`config.mk`:
```
export PLATFORM = asap7
export DESIGN_NAME = st7735_spi_sink
export DESIGN_NICKNAME = d
export VERILOG_FILES = /design/src/rtl/st7735_pkg.sv /design/src/rtl/sync_fifo.sv /design/src/rtl/st7735_spi_sink.sv
export SDC_FILE = /design/constraint.sdc
export NUM_CORES = 1
export LEC_CHECK = 0
export BUFFER_PORTS_ARGS = -buffer_cell BUFx2_ASAP7_75t_R
export CAP_MARGIN = 20
export CORE_ASPECT_RATIO = 2
export CORE_MARGIN = 1
export CORE_UTILIZATION = 42
export CORNER = TC
export DETAILED_ROUTE_END_ITERATION = 12
export GPL_ROUTABILITY_DRIVEN = 0
export PLACE_DENSITY = 0.71
export SLEW_MARGIN = 20
export SYNTH_ARGS = -nofsm -noshare
export SYNTH_HDL_FRONTEND = slang
export SYNTH_SLANG_ARGS = --single-unit
```
`constraint.sdc`:
```
# times in ps, capacitances in fF
create_clock -name i_clk -period 344 [get_ports i_clk]
set_input_delay 51.6 -clock i_clk [delete_from_list [all_inputs] [get_ports i_clk]]
set_output_delay 51.6 -clock i_clk [all_outputs]
set_load 2 [all_outputs]
```
`src/rtl/st7735_pkg.sv`:
```
// Shared definitions for the ST7735 SPI sink: command codes, the queued item
// type and the shift FSM state encoding.
package st7735_pkg;

  localparam logic [7:0] SWRESET = 8'h01;
  localparam logic [7:0] SLPOUT  = 8'h11;
  localparam logic [7:0] CASET   = 8'h2A;
  localparam logic [7:0] RASET   = 8'h2B;
  localparam logic [7:0] RAMWR   = 8'h2C;
  localparam logic [7:0] MADCTL  = 8'h36;
  localparam logic [7:0] COLMOD  = 8'h3A;

  typedef struct packed {
    logic       dc;
    logic [7:0] b;
  } st7735_item_t;

  typedef enum logic {
    ST_IDLE,
    ST_SHIFT
  } sink_state_t;

  function automatic logic [7:0] sat_inc8(input logic [7:0] v);
    return (v == 8'hFF) ? v : v + 8'd1;
  endfunction

endpackage

```
`src/rtl/sync_fifo.sv`:
```
// Single-clock FIFO of generic items with full/empty flags. The head is
// presented only while non-empty (zero otherwise); a push into a full FIFO is
// accepted only when a pop happens on the same cycle.
module sync_fifo
  import st7735_pkg::*;
#(
  parameter int  DEPTH = 16,
  parameter type T     = st7735_item_t
) (
  input  logic i_clk,
  input  logic i_rst_n,
  input  logic i_push,
  input  T     i_data,
  input  logic i_pop,
  output T     o_data,
  output logic o_full,
  output logic o_empty
);

  localparam int AW = $clog2(DEPTH);

  T            r_mem [DEPTH];
  logic [AW:0] r_wr_ptr;
  logic [AW:0] r_rd_ptr;
  logic        w_pop_ok;
  logic        w_push_ok;

  assign o_empty   = (r_wr_ptr == r_rd_ptr);
  assign o_full    = (r_wr_ptr[AW-1:0] == r_rd_ptr[AW-1:0]) &&
                     (r_wr_ptr[AW] != r_rd_ptr[AW]);
  assign w_pop_ok  = i_pop & ~o_empty;
  assign w_push_ok = i_push & (~o_full | w_pop_ok);

  always_ff @(posedge i_clk) begin
    if (w_push_ok) begin
      r_mem[r_wr_ptr[AW-1:0]] <= i_data;
    end
  end

  always_ff @(posedge i_clk or negedge i_rst_n) begin
    if (!i_rst_n) begin
      r_wr_ptr <= '0;
      r_rd_ptr <= '0;
    end else begin
      if (w_push_ok) r_wr_ptr <= r_wr_ptr + 1'b1;
      if (w_pop_ok)  r_rd_ptr <= r_rd_ptr + 1'b1;
    end
  end

  assign o_data = o_empty ? T'('0) : r_mem[r_rd_ptr[AW-1:0]];

endmodule

```
`src/rtl/st7735_spi_sink.sv`:
```
// Write-only SPI mode-0 receiver modelling the ST7735 side of the display link:
// oversampled inputs, byte reassembly, DC-tagged FIFO and command context.
module st7735_spi_sink
  import st7735_pkg::*;
#(
  parameter int FIFO_DEPTH  = 16,
  parameter int PIX_W       = 16,
  parameter int SYNC_STAGES = 2
) (
  input  logic             i_clk,
  input  logic             i_rst_n,
  input  logic             i_sclk,
  input  logic             i_copi,
  input  logic             i_tft_cs,
  input  logic             i_tft_dc,
  output logic             o_rx_valid,
  input  logic             i_rx_ready,
  output logic [7:0]       o_rx_byte,
  output logic             o_rx_dc,
  output logic [7:0]       o_last_cmd,
  output logic [7:0]       o_param_cnt,
  output logic [PIX_W-1:0] o_pixel_cnt,
  output logic             o_partial_err,
  output logic             o_overflow
);

  logic [SYNC_STAGES-1:0] r_sclk_sync;
  logic [SYNC_STAGES-1:0] r_copi_sync;
  logic [SYNC_STAGES-1:0] r_cs_sync;
  logic [SYNC_STAGES-1:0] r_dc_sync;
  logic                   r_sclk_prev;
  logic                   r_sclk_rise;

  logic w_sclk_s;
  logic w_copi_s;
  logic w_cs_s;
  logic w_dc_s;

  sink_state_t  r_state;
  sink_state_t  w_state_next;
  logic [2:0]   r_bit_cnt;
  logic [2:0]   w_bit_cnt_next;
  logic [7:0]   r_shreg;
  logic [7:0]   w_shreg_next;
  logic         w_push;
  logic         w_partial;
  st7735_item_t w_push_item;

  logic [7:0]       r_last_cmd;
  logic [7:0]       r_param_cnt;
  logic [PIX_W-1:0] r_pixel_cnt;
  logic             r_phase;
  logic             r_partial_err;
  logic             r_overflow;

  st7735_item_t w_head;
  logic         w_full;
  logic         w_empty;

  assign w_sclk_s = r_sclk_sync[SYNC_STAGES-1];
  assign w_copi_s = r_copi_sync[SYNC_STAGES-1];
  assign w_cs_s   = r_cs_sync[SYNC_STAGES-1];
  assign w_dc_s   = r_dc_sync[SYNC_STAGES-1];

  // Chip select resets high so a reset never looks like a transfer start.
  always_ff @(posedge i_clk or negedge i_rst_n) begin
    if (!i_rst_n) begin
      r_sclk_sync <= '0;
      r_copi_sync <= '0;
      r_cs_sync   <= '1;
      r_dc_sync   <= '0;
      r_sclk_prev <= 1'b0;
      r_sclk_rise <= 1'b0;
    end else begin
      r_sclk_sync <= {r_sclk_sync[SYNC_STAGES-2:0], i_sclk};
      r_copi_sync <= {r_copi_sync[SYNC_STAGES-2:0], i_copi};
      r_cs_sync   <= {r_cs_sync[SYNC_STAGES-2:0], i_tft_cs};
      r_dc_sync   <= {r_dc_sync[SYNC_STAGES-2:0], i_tft_dc};
      r_sclk_prev <= w_sclk_s;
      r_sclk_rise <= w_sclk_s & ~r_sclk_prev;
    end
  end

  always_ff @(posedge i_clk or negedge i_rst_n) begin
    if (!i_rst_n) begin
      r_state       <= ST_IDLE;
      r_bit_cnt     <= '0;
      r_shreg       <= '0;
      r_partial_err <= 1'b0;
    end else begin
      r_state       <= w_state_next;
      r_bit_cnt     <= w_bit_cnt_next;
      r_shreg       <= w_shreg_next;
      r_partial_err <= w_partial;
    end
  end

  always_comb begin
    w_state_next   = r_state;
    w_bit_cnt_next = r_bit_cnt;
    w_shreg_next   = r_shreg;
    w_push         = 1'b0;
    w_partial      = 1'b0;
    w_push_item    = '0;
    w_push_item.dc = w_dc_s;
    w_push_item.b  = {r_shreg[6:0], w_copi_s};
    case (r_state)
      ST_IDLE: begin
        if (!w_cs_s) begin
          w_state_next   = ST_SHIFT;
          w_bit_cnt_next = '0;
        end
      end
      ST_SHIFT: begin
        // Deselect takes priority: a rise coinciding with cs high is ignored.
        if (w_cs_s) begin
          w_state_next   = ST_IDLE;
          w_partial      = (r_bit_cnt != 3'd0);
          w_bit_cnt_next = '0;
        end else if (r_sclk_rise) begin
          w_shreg_next   = {r_shreg[6:0], w_copi_s};
          w_bit_cnt_next = r_bit_cnt + 3'd1;
          w_push         = (r_bit_cnt == 3'd7);
        end
      end
      default: w_state_next = ST_IDLE;
    endcase
  end

  // Context follows every received byte, even one the FIFO has to drop.
  always_ff @(posedge i_clk or negedge i_rst_n) begin
    if (!i_rst_n) begin
      r_last_cmd  <= '0;
      r_param_cnt <= '0;
      r_pixel_cnt <= '0;
      r_phase     <= 1'b0;
      r_overflow  <= 1'b0;
    end else begin
      if (w_push) begin
        if (!w_push_item.dc) begin
          r_last_cmd  <= w_push_item.b;
          r_param_cnt <= '0;
          r_phase     <= 1'b0;
          if (w_push_item.b == RAMWR) r_pixel_cnt <= '0;
        end else begin
          r_param_cnt <= sat_inc8(r_param_cnt);
          if (r_last_cmd == RAMWR) begin
            r_phase <= ~r_phase;
            if (r_phase) r_pixel_cnt <= r_pixel_cnt + PIX_W'(1);
          end
        end
      end
      if (w_push && w_full && !i_rx_ready) r_overflow <= 1'b1;
    end
  end

  sync_fifo #(
    .DEPTH (FIFO_DEPTH),
    .T     (st7735_item_t)
  ) u_fifo (
    .i_clk   (i_clk),
    .i_rst_n (i_rst_n),
    .i_push  (w_push),
    .i_data  (w_push_item),
    .i_pop   (i_rx_ready),
    .o_data  (w_head),
    .o_full  (w_full),
    .o_empty (w_empty)
  );

  assign o_rx_valid    = ~w_empty;
  assign o_rx_byte     = w_head.b;
  assign o_rx_dc       = w_head.dc;
  assign o_last_cmd    = r_last_cmd;
  assign o_param_cnt   = r_param_cnt;
  assign o_pixel_cnt   = r_pixel_cnt;
  assign o_partial_err = r_partial_err;
  assign o_overflow    = r_overflow;

endmodule
```
After elaboration in Yosys (flattened, before gate mapping):

Memories as Yosys holds them, arrays and structs flattened.
Index checks and enable logic that the tools add are counted.
W data, S select, Z words.

* bits in registers: 66
* RAM bits: 144
* bits of input ports: 7
* output and inout bits: 44
* word-level logic and storage cells: 79
* memories kept: 1

Memory list
* u_fifo.r_mem: depth 16, width 9, rd ports 1, clocked after memory_dff 0, wr ports 1, line sync_fifo.sv:22 `T r_mem [DEPTH];`

* add/sub/neg operators: 5
* eq/ne operators: 12
* muxes and demuxes: 21
* bitwise operators: 11
* reductions and logical operators: 12

Operator list (count)
* $mux W16: 4
* $add A16 B1 Y16 const B: 1
* $eq A8 B6 Y1 const B: 2
* $mux W8: 2
* $add A5 B1 Y5 const B: 2
* $mux W1: 10
* $mux W3: 3
* $mux W9: 1
* $add A8 B1 Y8 const B: 1
* $eq A8 B8 Y1 const B: 1
* $reduce_and A2 Y1: 4
* $not A1 Y1: 7
* $pmux W3 S2: 1
* $eq A5 B5 Y1: 1
* $eq A4 B4 Y1: 1
* $ne A2 B1 Y1 const B: 2
* $ne A2 B2 Y1 const B: 2
* $reduce_and A4 Y1: 1
* $add A3 B1 Y3 const B: 1
* $and A1 B1 Y1: 3
* $eq A3 B3 Y1 const B: 1
* $logic_and A1 B1 Y1: 3
* $ne A3 B3 Y1 const B: 1
* $reduce_and A3 Y1: 1
* 5 further kinds: 5

Longest topological paths before layout:

Gate-level depths: netlist (run 1).

* depth after elaboration: 7
* depth in mapped cells: 9
* mapped depth without buffers: 5

By module:

Synthesis (run 1) repeated with hierarchy kept, for this count alone.

* cell total of the unflattened synthesis: 1164
* area total of the unflattened synthesis: 151.472 sq um

By module, submodules not included
* sync_fifo: times used 1, cells an instance 861, area each 108.825 sq um, seq. area each 45.781 sq um
* st7735_spi_sink: times used 1, cells an instance 303, area each 42.646 sq um, seq. area each 21.228 sq um

Worst setup path before layout (run 1):

OpenSTA, ideal clock, no wires.

* kind: register -> output
* from: reg u_fifo.r_rd_ptr[1]
* to: out o_rx_byte[0]
* arrival: 263.3 ps
* data required time: 292.4 ps
* setup slack: 29.1 ps
* stages on the path, launching flop included: 8
* buffers on the path: 2
* path through: DFFASRHQNx1 BUFx2 BUFx2 NAND2x1 OA211x2 OR3x1 AND3x1 OA21x2

* cells in the longest elaborated chain, start to end: 2

Ends and longest elaborated chain
* start, declared: line sync_fifo.sv:24 `logic [AW:0] r_rd_ptr;`
* start signal, assigned: line sync_fifo.sv:46 `if (w_pop_ok) r_rd_ptr <= r_rd_ptr + 1'b1;`
* $mem_v2 Z16 W9 or $eq A5 B5 Y1 (tied branches)
* $mux W9 *: line sync_fifo.sv:50 `assign o_data = o_empty ? T'('0) : r_mem[r_rd_ptr[AW-1:0]];`
* end, declared: line st7735_spi_sink.sv:18 `output logic [7:0] o_rx_byte,`

Every way passes the cells marked *; elsewhere a longest branch is shown, timed or not.

Worst setup path in the final report (run 1):

* from: reg u_fifo.r_rd_ptr[1]
* to: out o_rx_dc

* cells in the longest elaborated chain, start to end: 2

Ends and longest elaborated chain
* $mem_v2 Z16 W9 or $eq A5 B5 Y1 (tied branches)
* $mux W9 *: line sync_fifo.sv:50
* end, declared: line st7735_spi_sink.sv:19 `output logic o_rx_dc,`

Marked as above.

==> results.json, run 1 <==
{
  "status": "complete, but fails checks",
  "violated_checks": "negative setup slack",
  "vias": 11535,
  "postLayoutCoreUtil_pct": 49.7,
  "worst_voltage_drop_across_the_vdd_grid_uv": 4780,
  "preCtsSetupSlack_ps": 1.96,
  "worstSetupStartpointType": "register",
  "clock_latency_ps": 84,
  "vias_in_the_first_global_route": 10220,
  "use_m3_pct": 23.3,
  "yosysWarningCount": 1,
  "endpoint_kind": "output pin",
  "diodes": 0,
  "min-delay-path-class": "input pin to register",
  "worst-setup-path-type": "register to output pin",
  "setup_tns_ps": -2409,
  "clockBufferDepth": 3,
  "start_util_pct": 42.7,
  "core_region_area_um2": 374,
  "finalSetupViolations": 149,
  "netlist.top_cell.by_area": "DFFHQNx1_ASAP7_75t_R",
  "hpwlAfterDp_mm": 2.55,
  "setup_ws_ps": -76.1,
  "layout-drive-gt1-share_pct": 36.9,
  "finalNonFillerCells": 1540,
  "fillCellCount": 1778,
  "detail_route.wl_per_cell_um": 2.59,
  "tightest_slew_ps": 155,
  "max_cap_viol_count": 0,
  "yosysUniqueCellTypes": 37,
  "routed_via_density": 7.49,
  "global_route.usage.m4_pct": 1.57,
  "dr.first_iter.drc_count": 315,
  "root_buffer": "BUFx8_ASAP7_75t_R",
  "powerDensity_mw_per_mm2": 12100,
  "achievable-frequency_ghz": 2.38,
  "final-hold-violation-count": 0,
  "slew_viol_final": 0,
  "post_synth.cell_area_avg_um2": 0.135,
  "fp.dieW_um": 15.8,
  "arrival_ps": 368,
  "overall_global_routing_usage_pct": 9.51,
  "yosys-top-cells-area": "DFFHQNx1_ASAP7_75t_R 26%, DFFASRHQNx1_ASAP7_75t_R 16%, NAND2x1_ASAP7_75t_R 8.0%",
  "die_height_um": 29.6,
  "synth_seq_cells": 210,
  "grt_pass1_wl_mm": 5.56,
  "rows": 101,
  "slew-limit-headroom_pct": 51.5,
  "clk_pin_slew_ps": 20,
  "clock-sinks": 210,
  "cts_tree": "built",
  "rsz0062_at_grt": "yes",
  "synthCells": 1180,
  "detail_route.first_pass.iterations": 4,
  "seq_area_um2": 67.0,
  "route.detailed.drc": 0,
  "global_route.peak_usage_layer": "M3",
  "number_of_top_level_pins": 51,
  "finalNetCount": 1339,
  "pin_count_of_the_biggest_net_entering_global_routing": 36,
  "crit_path_max_fanout": 28,
  "gr-usage-m2_pct": 18.3,
  "cp_data_required_time_ps": 292,
  "portBuffers": 50,
  "multiInputGateArea_um2": 83.5,
  "area_growth_syn_to_layout_pct": 16.4,
  "worst_clock_skew_ps": 8.93,
  "power.static_leakage_nw": 172,
  "wl_mm": 3.98,
  "die_area_um2": 467,
  "grt.overflow.total": 0,
  "synth.top_cell.area_share_pct": 26.3,
  "placed_cells_incl_taps": 1462,
  "min_period_ps": 420,
  "sequential_fraction_of_the_synthesis_area_pct": 42.0,
  "numCtsBuffers": 12,
  "layout_worst_path_cycle_share_pct": 122,
  "post_synth_instance_area_um2": 160,
  "postRouteAntennaNets": 0,
  "htreeDepth": 1
}
-- sequential cells by signal, indices dropped and copies added, names as in the netlist --
register and flops:
u_fifo.r_mem 144, o_pixel_cnt 16, o_last_cmd 8, o_param_cnt 8
r_shreg 7, u_fifo.r_rd_ptr 5, u_fifo.r_wr_ptr 5, r_bit_cnt 3
r_copi_sync 2, r_cs_sync 2, r_dc_sync 2, r_sclk_sync 2
o_overflow 1, o_partial_err 1, r_phase 1, r_sclk_prev 1
r_sclk_rise 1, r_state 1
-- kinds of logic after synthesis --
family | after synthesis | share of synthesized area, %
flops | 210 | 42.0
compound gates | 305 | 22.7
xor+xnor | 20 | 2.01
simple gates | 424 | 24.9
other cells | 1 | 0.0274
buf+inv | 220 | 8.39
-- synth_stat cells --
library cell             count
AO211x2_ASAP7_75t_R         13
BUFx12f_ASAP7_75t_R          1
BUFx6f_ASAP7_75t_R           7
BUFx2_ASAP7_75t_R           64
XOR2x2_ASAP7_75t_R           6
XNOR2x2_ASAP7_75t_R         14
AND2x2_ASAP7_75t_R          87
OR5x1_ASAP7_75t_R            9
OA31x2_ASAP7_75t_R           1
BUFx4_ASAP7_75t_R            1
AOI22x1_ASAP7_75t_R          1
DFFASRHQNx1_ASAP7_75t_R     66
OR4x2_ASAP7_75t_R            1
NOR2x1_ASAP7_75t_R          15
NAND2x1_ASAP7_75t_R        146
AO32x1_ASAP7_75t_R           3
AND3x1_ASAP7_75t_R          28
OAI21x1_ASAP7_75t_R         11
NOR3x1_ASAP7_75t_R           2
AO31x2_ASAP7_75t_R           5
BUFx4f_ASAP7_75t_R          10
OR4x1_ASAP7_75t_R           12
INVx1_ASAP7_75t_R          133
OR3x1_ASAP7_75t_R           64
TIEHIx1_ASAP7_75t_R          1
AND3x4_ASAP7_75t_R          10
OAI22x1_ASAP7_75t_R          3
AO21x1_ASAP7_75t_R          16
OA21x2_ASAP7_75t_R          85
AND5x1_ASAP7_75t_R           7
OA211x2_ASAP7_75t_R         72
DFFHQNx1_ASAP7_75t_R       144
BUFx3_ASAP7_75t_R            4
AOI21x1_ASAP7_75t_R         95
NAND3x1_ASAP7_75t_R          3
OR2x2_ASAP7_75t_R            8
AND4x1_ASAP7_75t_R          32
-- routing by layer --
layer	wire length (um)	up-vias	part of all wire, %
M2	1220	6542	31
M4	318	82	8.0
M7	0	-	0
M3	2310	656	58
M1	-	4255	-
M6	0	0	0
M5	140	0	3.5
-- where the power goes --
part / total (mW) / switching, mW / internal [mW] / leakage, nW
clock: 0.555 / 0.251 / 0.305 / 7.67
sequential: 0.685 / 0.0182 / 0.667 / 41.1
combinational: 0.998 / 0.491 / 0.507 / 123
total: 2.24 / 0.760 / 1.48 / 172
-- area by class of cell --
cell class,count,area share [%]
Clock buffer,20,2.70
Tie cell,66,1.55
Timing Repair Buffer,145,8.42
Multi-Input combinational cell,764,44.9
Inverter,133,3.15
Tap cell,202,3.17
Sequential cell,210,36.1
-- timing repair --
item / 4_1_cts / 5_1_grt
setup endpoints to repair: 30 / 127
cloned: 8 / 19
pin swaps: 28 / 38
setup buffers: 9 / 13
gates resized for setup: 33 / 41
endpoints found under the hold margin: 27 / 1
hold buffers: 9 / 1
-- critical path: stages (launching register included) --
cell                     delay [ps]
DFFASRHQNx1_ASAP7_75t_R          71
BUFx3_ASAP7_75t_R                26
INVx2_ASAP7_75t_R                11
BUFx12f_ASAP7_75t_R              22
OA211x2_ASAP7_75t_R              43
OR3x1_ASAP7_75t_R                34
AND3x1_ASAP7_75t_R               22
OA21x2_ASAP7_75t_R               24
BUFx2_ASAP7_75t_R                21
-- metrics by stage --
step	area, um2	hold slack (ps)	power, mW
3_5_place_dp	170	47.3	1.51
6_report	186	3.48	2.24
2_1_floorplan	162	24.9	1.33
3_3_place_gp	170	47.2	1.51
5_1_grt	186	0.786	2.28
4_1_cts	179	1.30	2.14
-- placed cells by master, fill, tap and decap left out, types with 7 or more instances in the layout --
cell | Yosys | layout
INVx1_ASAP7_75t_R | 133 | 131
OAI21x1_ASAP7_75t_R | 11 | 11
NOR2x1_ASAP7_75t_R | 15 | 14
OR4x1_ASAP7_75t_R | 12 | 12
AND5x1_ASAP7_75t_R | 7 | 7
AND2x2_ASAP7_75t_R | 87 | 71
AND2x4_ASAP7_75t_R | 0 | 16
BUFx16f_ASAP7_75t_R | 0 | 13
BUFx6f_ASAP7_75t_R | 7 | 25
TIEHIx1_ASAP7_75t_R | 1 | 66
AND3x1_ASAP7_75t_R | 28 | 25
OR2x2_ASAP7_75t_R | 8 | 8
AND4x1_ASAP7_75t_R | 32 | 30
NAND2x1_ASAP7_75t_R | 146 | 146
XNOR2x2_ASAP7_75t_R | 14 | 14
AND3x4_ASAP7_75t_R | 10 | 10
OR3x1_ASAP7_75t_R | 64 | 62
DFFASRHQNx1_ASAP7_75t_R | 66 | 66
AO21x1_ASAP7_75t_R | 16 | 14
AOI21x1_ASAP7_75t_R | 95 | 95
OA21x2_ASAP7_75t_R | 85 | 85
BUFx2_ASAP7_75t_R | 64 | 60
OA211x2_ASAP7_75t_R | 72 | 72
DFFHQNx1_ASAP7_75t_R | 144 | 144
OR5x1_ASAP7_75t_R | 9 | 9
BUFx3_ASAP7_75t_R | 4 | 49
AO211x2_ASAP7_75t_R | 13 | 26
-- final timing paths --
| kind | startpoint | end | slack, ps | depth (start not counted) |
|---|---|---|---|---|
| max in group asynchronous | i_rst_n | r_copi_sync[1]$_DFF_PN0_ | 226 | 3 |
| worst min-delay path | i_tft_cs | r_cs_sync[0]$_DFF_PN1_ | 3 | 3 |
| worst max-delay path | u_fifo.r_rd_ptr[1]$_DFFE_PN0P_ | o_rx_dc | -76 | 8 |
| worst min register to register | r_dc_sync[0]$_DFF_PN0_ | r_dc_sync[1]$_DFF_PN0_ | 41 | 1 |
| worst max register to register | u_fifo.r_rd_ptr[1]$_DFFE_PN0P_ | u_fifo.r_mem[6][7]$_DFFE_PP_ | -22 | 10 |
| min in group asynchronous | i_rst_n | o_pixel_cnt[14]$_DFFE_PN0P_ | 10 | 2 |
No activity file was read; power rests on OpenSTA's default activity.
==> run 2, diff against run 1 <==
--- a/config.mk
+++ b/config.mk
@@ -11,6 +11,7 @@
 export CORE_MARGIN = 1
 export CORE_UTILIZATION = 42
 export CORNER = TC
+export CTS_BUF_LIST = BUFx4_ASAP7_75t_R BUFx8_ASAP7_75t_R BUFx16f_ASAP7_75t_R
 export DETAILED_ROUTE_END_ITERATION = 12
 export GPL_ROUTABILITY_DRIVEN = 0
 export PLACE_DENSITY = 0.71
==> run 2 against run 1 <==
  * The run still ends with negative setup slack unresolved
  * Cell count rose by 0.13%
  * Critical path type unchanged
  * Utilization is essentially flat
  * Maximum frequency increased by 0.28%
  * Non-clock buffer count up 3
  * Sequential share of layout area is essentially flat
  * Register-to-register slack worse by 4 ps
  * First-iteration DRC count is 3.8% lower
  * Clock skew barely moved
  * Combinational power about the same
  * Die area did not move
  * Routed wire length shrank 0.20%
  * Sequential power hardly changed
==> results.json, run 2 (synthesized netlist as in run 1, its figures left out) <==
{
  "cts_tree": "built",
  "min-delay-path-class": "input pin to register",
  "min_period_ps": 419,
  "mostFrequentLayoutCell": "NAND2x1_ASAP7_75t_R",
  "whs_endpoint": "r_cs_sync[0]$_DFF_PN1_",
  "worst-setup-path-type": "register to output pin",
  "numCtsBuffers": 12,
  "grt_pass1_wl_mm": 5.56,
  "slew-limit-headroom_pct": 50.3,
  "postRouteAntennaNets": 0,
  "routed_via_density": 7.41,
  "finalNetCount": 1341,
  "start_util_pct": 42.7,
  "dr.first_iter.drc_count": 303,
  "vias_in_the_first_global_route": 10235,
  "hpwlAfterDp_mm": 2.55,
  "clock_power_share_pct": 24.6,
  "whs_path_depth": 3,
  "vias": 11430,
  "root_buffer": "BUFx8_ASAP7_75t_R",
  "fillCellCount": 1772,
  "diodes": 0,
  "tightest_slew_ps": 159,
  "clk_pin_slew_ps": 20,
  "die_area_um2": 467,
  "slew_viol_final": 0,
  "die_height_um": 29.6,
  "regToRegSetupSlack_ps": -26,
  "p_comb_share_pct": 44.8,
  "worst_voltage_drop_across_the_vdd_grid_uv": 4640,
  "layout-drive-gt1-share_pct": 37.0,
  "clock_latency_ps": 84,
  "fp.dieW_um": 15.8,
  "detail_route.first_pass.iterations": 4,
  "setup_ws_ps": -74.9,
  "layout_common_cells": "146 x NAND2x1_ASAP7_75t_R, 144 x DFFHQNx1_ASAP7_75t_R, 131 x INVx1_ASAP7_75t_R",
  "hold_path.startpoint": "i_tft_cs",
  "area_growth_syn_to_layout_pct": 16.3,
  "dr_wl_m4_um": 320,
  "design_area_final_um2": 186,
  "largest_register_ffs": 144,
  "rr_endpoint": "u_fifo.r_mem[6][7]$_DFFE_PP_",
  "rows": 101,
  "internal_mw": 1.48,
  "net-switching-power_uw": 760,
  "switching_share_pct": 34.0,
  "grt.overflow.total": 0,
  "dr_wl_m3_mm": 2.34,
  "endpoint_kind": "output pin",
  "pin_count_of_the_biggest_net_entering_global_routing": 36,
  "finalSetupViolations": 149,
  "crit_path_max_fanout": 13,
  "power.static_leakage_nw": 172,
  "violated_checks": "negative setup slack",
  "overall_global_routing_usage_pct": 9.49,
  "max_cap_viol_count": 0,
  "worst_clock_skew_ps": 8.89,
  "arrival_ps": 367,
  "final-hold-violation-count": 0,
  "powerDensity_mw_per_mm2": 12000,
  "detail_route.wl_per_cell_um": 2.58,
  "detailed_place.area_um2": 170,
  "status": "complete, but fails checks",
  "rsz0062_at_grt": "yes",
  "number_of_top_level_pins": 51,
  "core_region_area_um2": 374,
  "regToRegStartpoint": "u_fifo.r_rd_ptr[1]$_DFFE_PN0P_",
  "drt-m2-wl_mm": 1.20,
  "power.sequential.fraction_pct": 30.7,
  "route.detailed.drc": 0,
  "layout_worst_path_cycle_share_pct": 122,
  "clockBufferDepth": 3,
  "portBuffers": 50,
  "clock-sinks": 210,
  "setup_tns_ps": -2486,
  "rr_worst_depth": 10,
  "htreeDepth": 1,
  "worstSetupStartpointType": "register",
  "achievable-frequency_ghz": 2.39,
  "cp_data_required_time_ps": 292,
  "wl_mm": 3.98
}
## run 2: critical path: stages (launching register included)
cell and delay (ps):
DFFASRHQNx1_ASAP7_75t_R 72, BUFx6f_ASAP7_75t_R 30, BUFx6f_ASAP7_75t_R 28, NAND2x1_ASAP7_75t_R 10, OA211x2_ASAP7_75t_R 37, OR3x1_ASAP7_75t_R 33, AND3x1_ASAP7_75t_R 22, OA21x2_ASAP7_75t_R 24
BUFx2_ASAP7_75t_R 21
## run 2: layout make-up
| cell class | instances | area [um2] | share of cell area [%] |
|---|---|---|---|
| tap | 202 | 5.89 | 3.17 |
| multi-input combinational | 763 | 82.9 | 44.6 |
| clock buffer | 20 | 4.96 | 2.67 |
| sequential | 210 | 67.0 | 36.1 |
| inverter | 133 | 5.85 | 3.15 |
| tie | 66 | 2.89 | 1.55 |
| timing repair buffer | 148 | 16.2 | 8.72 |
## run 2: worst max path at each step
stage          depth (start not counted)                      endpoint  slack (ps)                           start
2_1_floorplan                          7                  o_rx_byte[0]          29  u_fifo.r_rd_ptr[1]$_DFFE_PN0P_
3_3_place_gp                           7  u_fifo.r_mem[0][8]$_DFFE_PP_           4  u_fifo.r_rd_ptr[1]$_DFFE_PN0P_
3_5_place_dp                           7  u_fifo.r_mem[0][7]$_DFFE_PP_           2  u_fifo.r_rd_ptr[1]$_DFFE_PN0P_
4_1_cts                                8                       o_rx_dc         -71  u_fifo.r_rd_ptr[0]$_DFFE_PN0P_
5_1_grt                                8                       o_rx_dc         -83  u_fifo.r_rd_ptr[0]$_DFFE_PN0P_
6_report                               8                  o_rx_byte[5]         -75  u_fifo.r_rd_ptr[0]$_DFFE_PN0P_
## run 2: what timing repair did
item	4_1_cts	5_1_grt
endpoints found under the setup margin	27	129
gates resized for setup	31	41
hold buffers	9	0
endpoints found under the hold margin	25	0
cloned	7	19
setup buffers	11	15
pin swaps	20	26
## run 2: stage by stage
stage | util, % | std cells | power, mW | setup WS (ps) | hold WS [ps]
2_1_floorplan | - | 1245 | 1.33 | 29.1 | 24.9
3_3_place_gp | 45.5 | 1462 | 1.51 | 4.47 | 47.2
3_5_place_dp | 45.5 | 1462 | 1.51 | 1.96 | 47.3
4_1_cts | 47.8 | 1509 | 2.13 | -70.7 | 0.295
5_1_grt | 49.6 | 1542 | 2.28 | -82.6 | 0.395
6_report | 49.6 | 1542 | 2.24 | -74.9 | 3.83
## run 2: power groups by stage
stage	registers (mW)	logic [mW]	clock network [mW]
floorplan	0.703	0.624	0
global placement	0.706	0.804	0
detailed placement	0.707	0.808	0
CTS	0.686	0.894	0.551
global route	0.685	1.02	0.570
finish	0.685	1.00	0.549
## run 2: layer usage
layer	global-route usage (%)	up-vias
M7	0	-
M2	18.2	6450
M4	1.57	68
M3	23.3	654
M1	-	4256
M6	0	0
M5	2.24	2
==> run 3, diff against run 2 <==
--- a/config.mk
+++ b/config.mk
@@ -5,6 +5,7 @@
 export SDC_FILE = /design/constraint.sdc
 export NUM_CORES = 1
 export LEC_CHECK = 0
+export ABC_AREA = 1
 export BUFFER_PORTS_ARGS = -buffer_cell BUFx2_ASAP7_75t_R
 export CAP_MARGIN = 20
 export CORE_ASPECT_RATIO = 2
==> run 3 against run 2 <==
  * The flow still finishes with violations (negative setup slack)
  * Sequential cell count stayed put
  * Sequential power is 0.6% lower
  * Clock power is 6.6% lower
  * Count of clock-buffer cells in the layout is 4 lower
  * Non-clock buffer count is 48 higher
  * Cell count is 20% higher
  * Critical path depth stayed put
  * Largest cell class unchanged
==> results.json, run 3 <==
{
  "clockBufferDepth": 3,
  "rows": 112,
  "slew-limit-headroom_pct": 44.3,
  "min-delay-path-class": "input pin to register",
  "htreeDepth": 1,
  "hold_path.startpoint": "i_tft_cs",
  "max_incr_delay_on_cp_ps": 66,
  "hpwlAfterDp_mm": 3.19,
  "violated_checks": "negative setup slack",
  "worst_voltage_drop_across_the_vdd_grid_uv": 6600,
  "worst_clock_skew_ps": 6.79,
  "crit_slowest_cell": "DFFASRHQNx1_ASAP7_75t_R",
  "critPathBufInv": 3,
  "regToRegSetupSlack_ps": -36,
  "crit_path_max_fanout": 14,
  "layout_worst_path_cycle_share_pct": 117,
  "layout_common_cells": "193 x INVx1_ASAP7_75t_R, 188 x NAND2x1_ASAP7_75t_R, 169 x AO21x1_ASAP7_75t_R, 169 x OAI21x1_ASAP7_75t_R, 144 x DFFHQNx1_ASAP7_75t_R",
  "root_buffer": "BUFx8_ASAP7_75t_R",
  "mostFrequentLayoutCell": "INVx1_ASAP7_75t_R",
  "dr_wl_m4_um": 294,
  "yosys-top-cells-area": "DFFHQNx1_ASAP7_75t_R 22%, DFFASRHQNx1_ASAP7_75t_R 13%, OAI21x1_ASAP7_75t_R 10%",
  "start_util_pct": 42.4,
  "drt-m2-wl_mm": 1.36,
  "detail_route.wl_per_cell_um": 2.42,
  "fillCellCount": 2155,
  "clk_pin_slew_ps": 17,
  "cts_tree": "built",
  "route.detailed.drc": 0,
  "vias": 12923,
  "grt_pass1_wl_mm": 6.69,
  "setup_ws_ps": -58.2,
  "largest_register_ffs": 144,
  "slew_viol_final": 0,
  "power.static_leakage_nw": 206,
  "yosysUniqueCellTypes": 33,
  "synthCells": 1448,
  "pin_count_of_the_biggest_net_entering_global_routing": 39,
  "final-hold-violation-count": 0,
  "cp_data_required_time_ps": 292,
  "synth_seq_cells": 210,
  "setup_tns_ps": -3041,
  "synth_ff_type": "DFFHQNx1_ASAP7_75t_R",
  "yosysWarningCount": 1,
  "core_region_area_um2": 459,
  "rr_endpoint": "u_fifo.r_mem[15][2]$_DFFE_PP_",
  "dr.first_iter.drc_count": 194,
  "portBuffers": 50,
  "arrival_ps": 351,
  "postRouteAntennaNets": 0,
  "numCtsBuffers": 12,
  "post_synth.cell_area_avg_um2": 0.134,
  "clock_latency_ps": 81,
  "cpLargestDelayFamily": "compound AO/OA/AOI/OAI gates",
  "rr_worst_depth": 14,
  "tightest_slew_ps": 178,
  "wl_mm": 4.48,
  "max_cap_viol_count": 0,
  "detailed_place.area_um2": 208,
  "detail_route.first_pass.iterations": 6,
  "rsz0062_at_grt": "yes",
  "diodes": 0,
  "finalSetupViolations": 125,
  "overall_global_routing_usage_pct": 9.44,
  "startpoint": "u_fifo.r_rd_ptr[0]$_DFFE_PN0P_",
  "number_of_top_level_pins": 51,
  "dr_wl_m3_mm": 2.72,
  "routed_via_density": 6.99,
  "layout-drive-gt1-share_pct": 24.5,
  "min_period_ps": 402,
  "synth.top_cell.area_share_pct": 21.6,
  "sequential_fraction_of_the_synthesis_area_pct": 34.4,
  "whs_path_depth": 3,
  "netlist.top_cell.by_area": "DFFHQNx1_ASAP7_75t_R",
  "vias_in_the_first_global_route": 11854,
  "synth_common_cells": "215 x NAND2x1_ASAP7_75t_R, 199 x INVx1_ASAP7_75t_R, 176 x AO21x1_ASAP7_75t_R",
  "achievable-frequency_ghz": 2.49,
  "postSynth.asyncResetShare_pct": 31.4,
  "crit_chain": "BUFx6f, BUFx16f, AO21x1, AO21x1, AOI21x1, OAI21x1, AOI21x1, BUFx3",
  "regToRegStartpoint": "u_fifo.r_rd_ptr[0]$_DFFE_PN0P_",
  "design_area_final_um2": 224,
  "finalNetCount": 1627,
  "fp.dieW_um": 17.2,
  "endpoint_kind": "output pin",
  "grt.overflow.total": 0,
  "worst-setup-path-type": "register to output pin",
  "die_area_um2": 559,
  "clock-sinks": 210,
  "status": "complete, but fails checks",
  "worstSetupStartpointType": "register",
  "die_height_um": 32.4,
  "powerDensity_mw_per_mm2": 9260,
  "whs_endpoint": "r_cs_sync[0]$_DFF_PN1_",
  "area_growth_syn_to_layout_pct": 14.9,
  "post_synth_instance_area_um2": 195,
  "yosys.cell_count.top_type": "NAND2x1_ASAP7_75t_R"
}
-- run 3: cell type report --
class / instances / area, um2 / share of cell area [%]
clock inverters: 4 / 0.306 / 0.137
tie cells: 66 / 2.89 / 1.29
clock buffers: 16 / 4.11 / 1.84
inverters: 200 / 8.97 / 4.01
flip-flops and latches: 210 / 67.0 / 30.0
well taps: 224 / 6.53 / 2.92
multi-input cells: 934 / 111 / 49.7
repair buffers: 196 / 22.7 / 10.2
-- run 3: power by group --
part           switching (mW)  internal [mW]
sequential             0.0197          0.661
clock                   0.258          0.255
combinational           0.514          0.364
-- run 3: worst max path at each step --
| stage | endpoint | cells past startpoint |
|---|---|---|
| after CTS | o_rx_byte[3] | 8 |
| final | o_rx_byte[4] | 8 |
| after detailed placement | u_fifo.r_mem[8][3]$_DFFE_PP_ | 11 |
| after floorplan | u_fifo.r_wr_ptr[3]$_DFFE_PN0P_ | 10 |
| after global routing | o_rx_byte[1] | 9 |
| after global placement | u_fifo.r_mem[8][3]$_DFFE_PP_ | 11 |
-- run 3: metal layers --
metal	vias up	global-route usage, %	part of all wire, %
M1	4872	-	-
M2	7395	18.1	30
M3	595	23.9	61
M4	61	0.993	6.6
M5	0	1.81	2.3
M6	0	0	0
M7	-	0	0
-- run 3: kinds of logic (layout without fill, tap and decap cells) --
logic type	after synthesis	count (layout)	synth area share [%]
simple gates	500	501	32.2
compound gates	415	415	22.3
buf+inv	304	416	9.59
flops	210	210	34.4
xor+xnor	18	18	1.49
other cells	1	66	0.0225
-- run 3: tightest hold or removal path: stages --
cell,delay (ps)
BUFx2_ASAP7_75t_R,15
BUFx2_ASAP7_75t_R,17
BUFx2_ASAP7_75t_R,17
-- run 3: timing repair --
action | 4_1_cts | 5_1_grt
endpoints found under the setup margin | 11 | 134
setup buffers | 18 | 14
pin swaps | 38 | 78
gates cloned | 8 | 11
gates resized for setup | 79 | 49
hold endpoints to repair | 9 | 1
hold buffers | 9 | 1
-- run 3: through the flow --
step / hold WS [ps] / instances / power [mW] / util, % / setup slack (ps)
6_report: 5.07 / 1850 / 2.07 / 48.8 / -58.2
5_1_grt: 0.263 / 1850 / 2.11 / 48.8 / -67.4
4_1_cts: 0.857 / 1828 / 2.02 / 47.7 / -53.3
3_5_place_dp: 47.5 / 1773 / 1.40 / 45.4 / 0.826
3_3_place_gp: 46.9 / 1773 / 1.39 / 45.4 / 5.61
2_1_floorplan: 24.9 / 1513 / 1.24 / - / 11.0
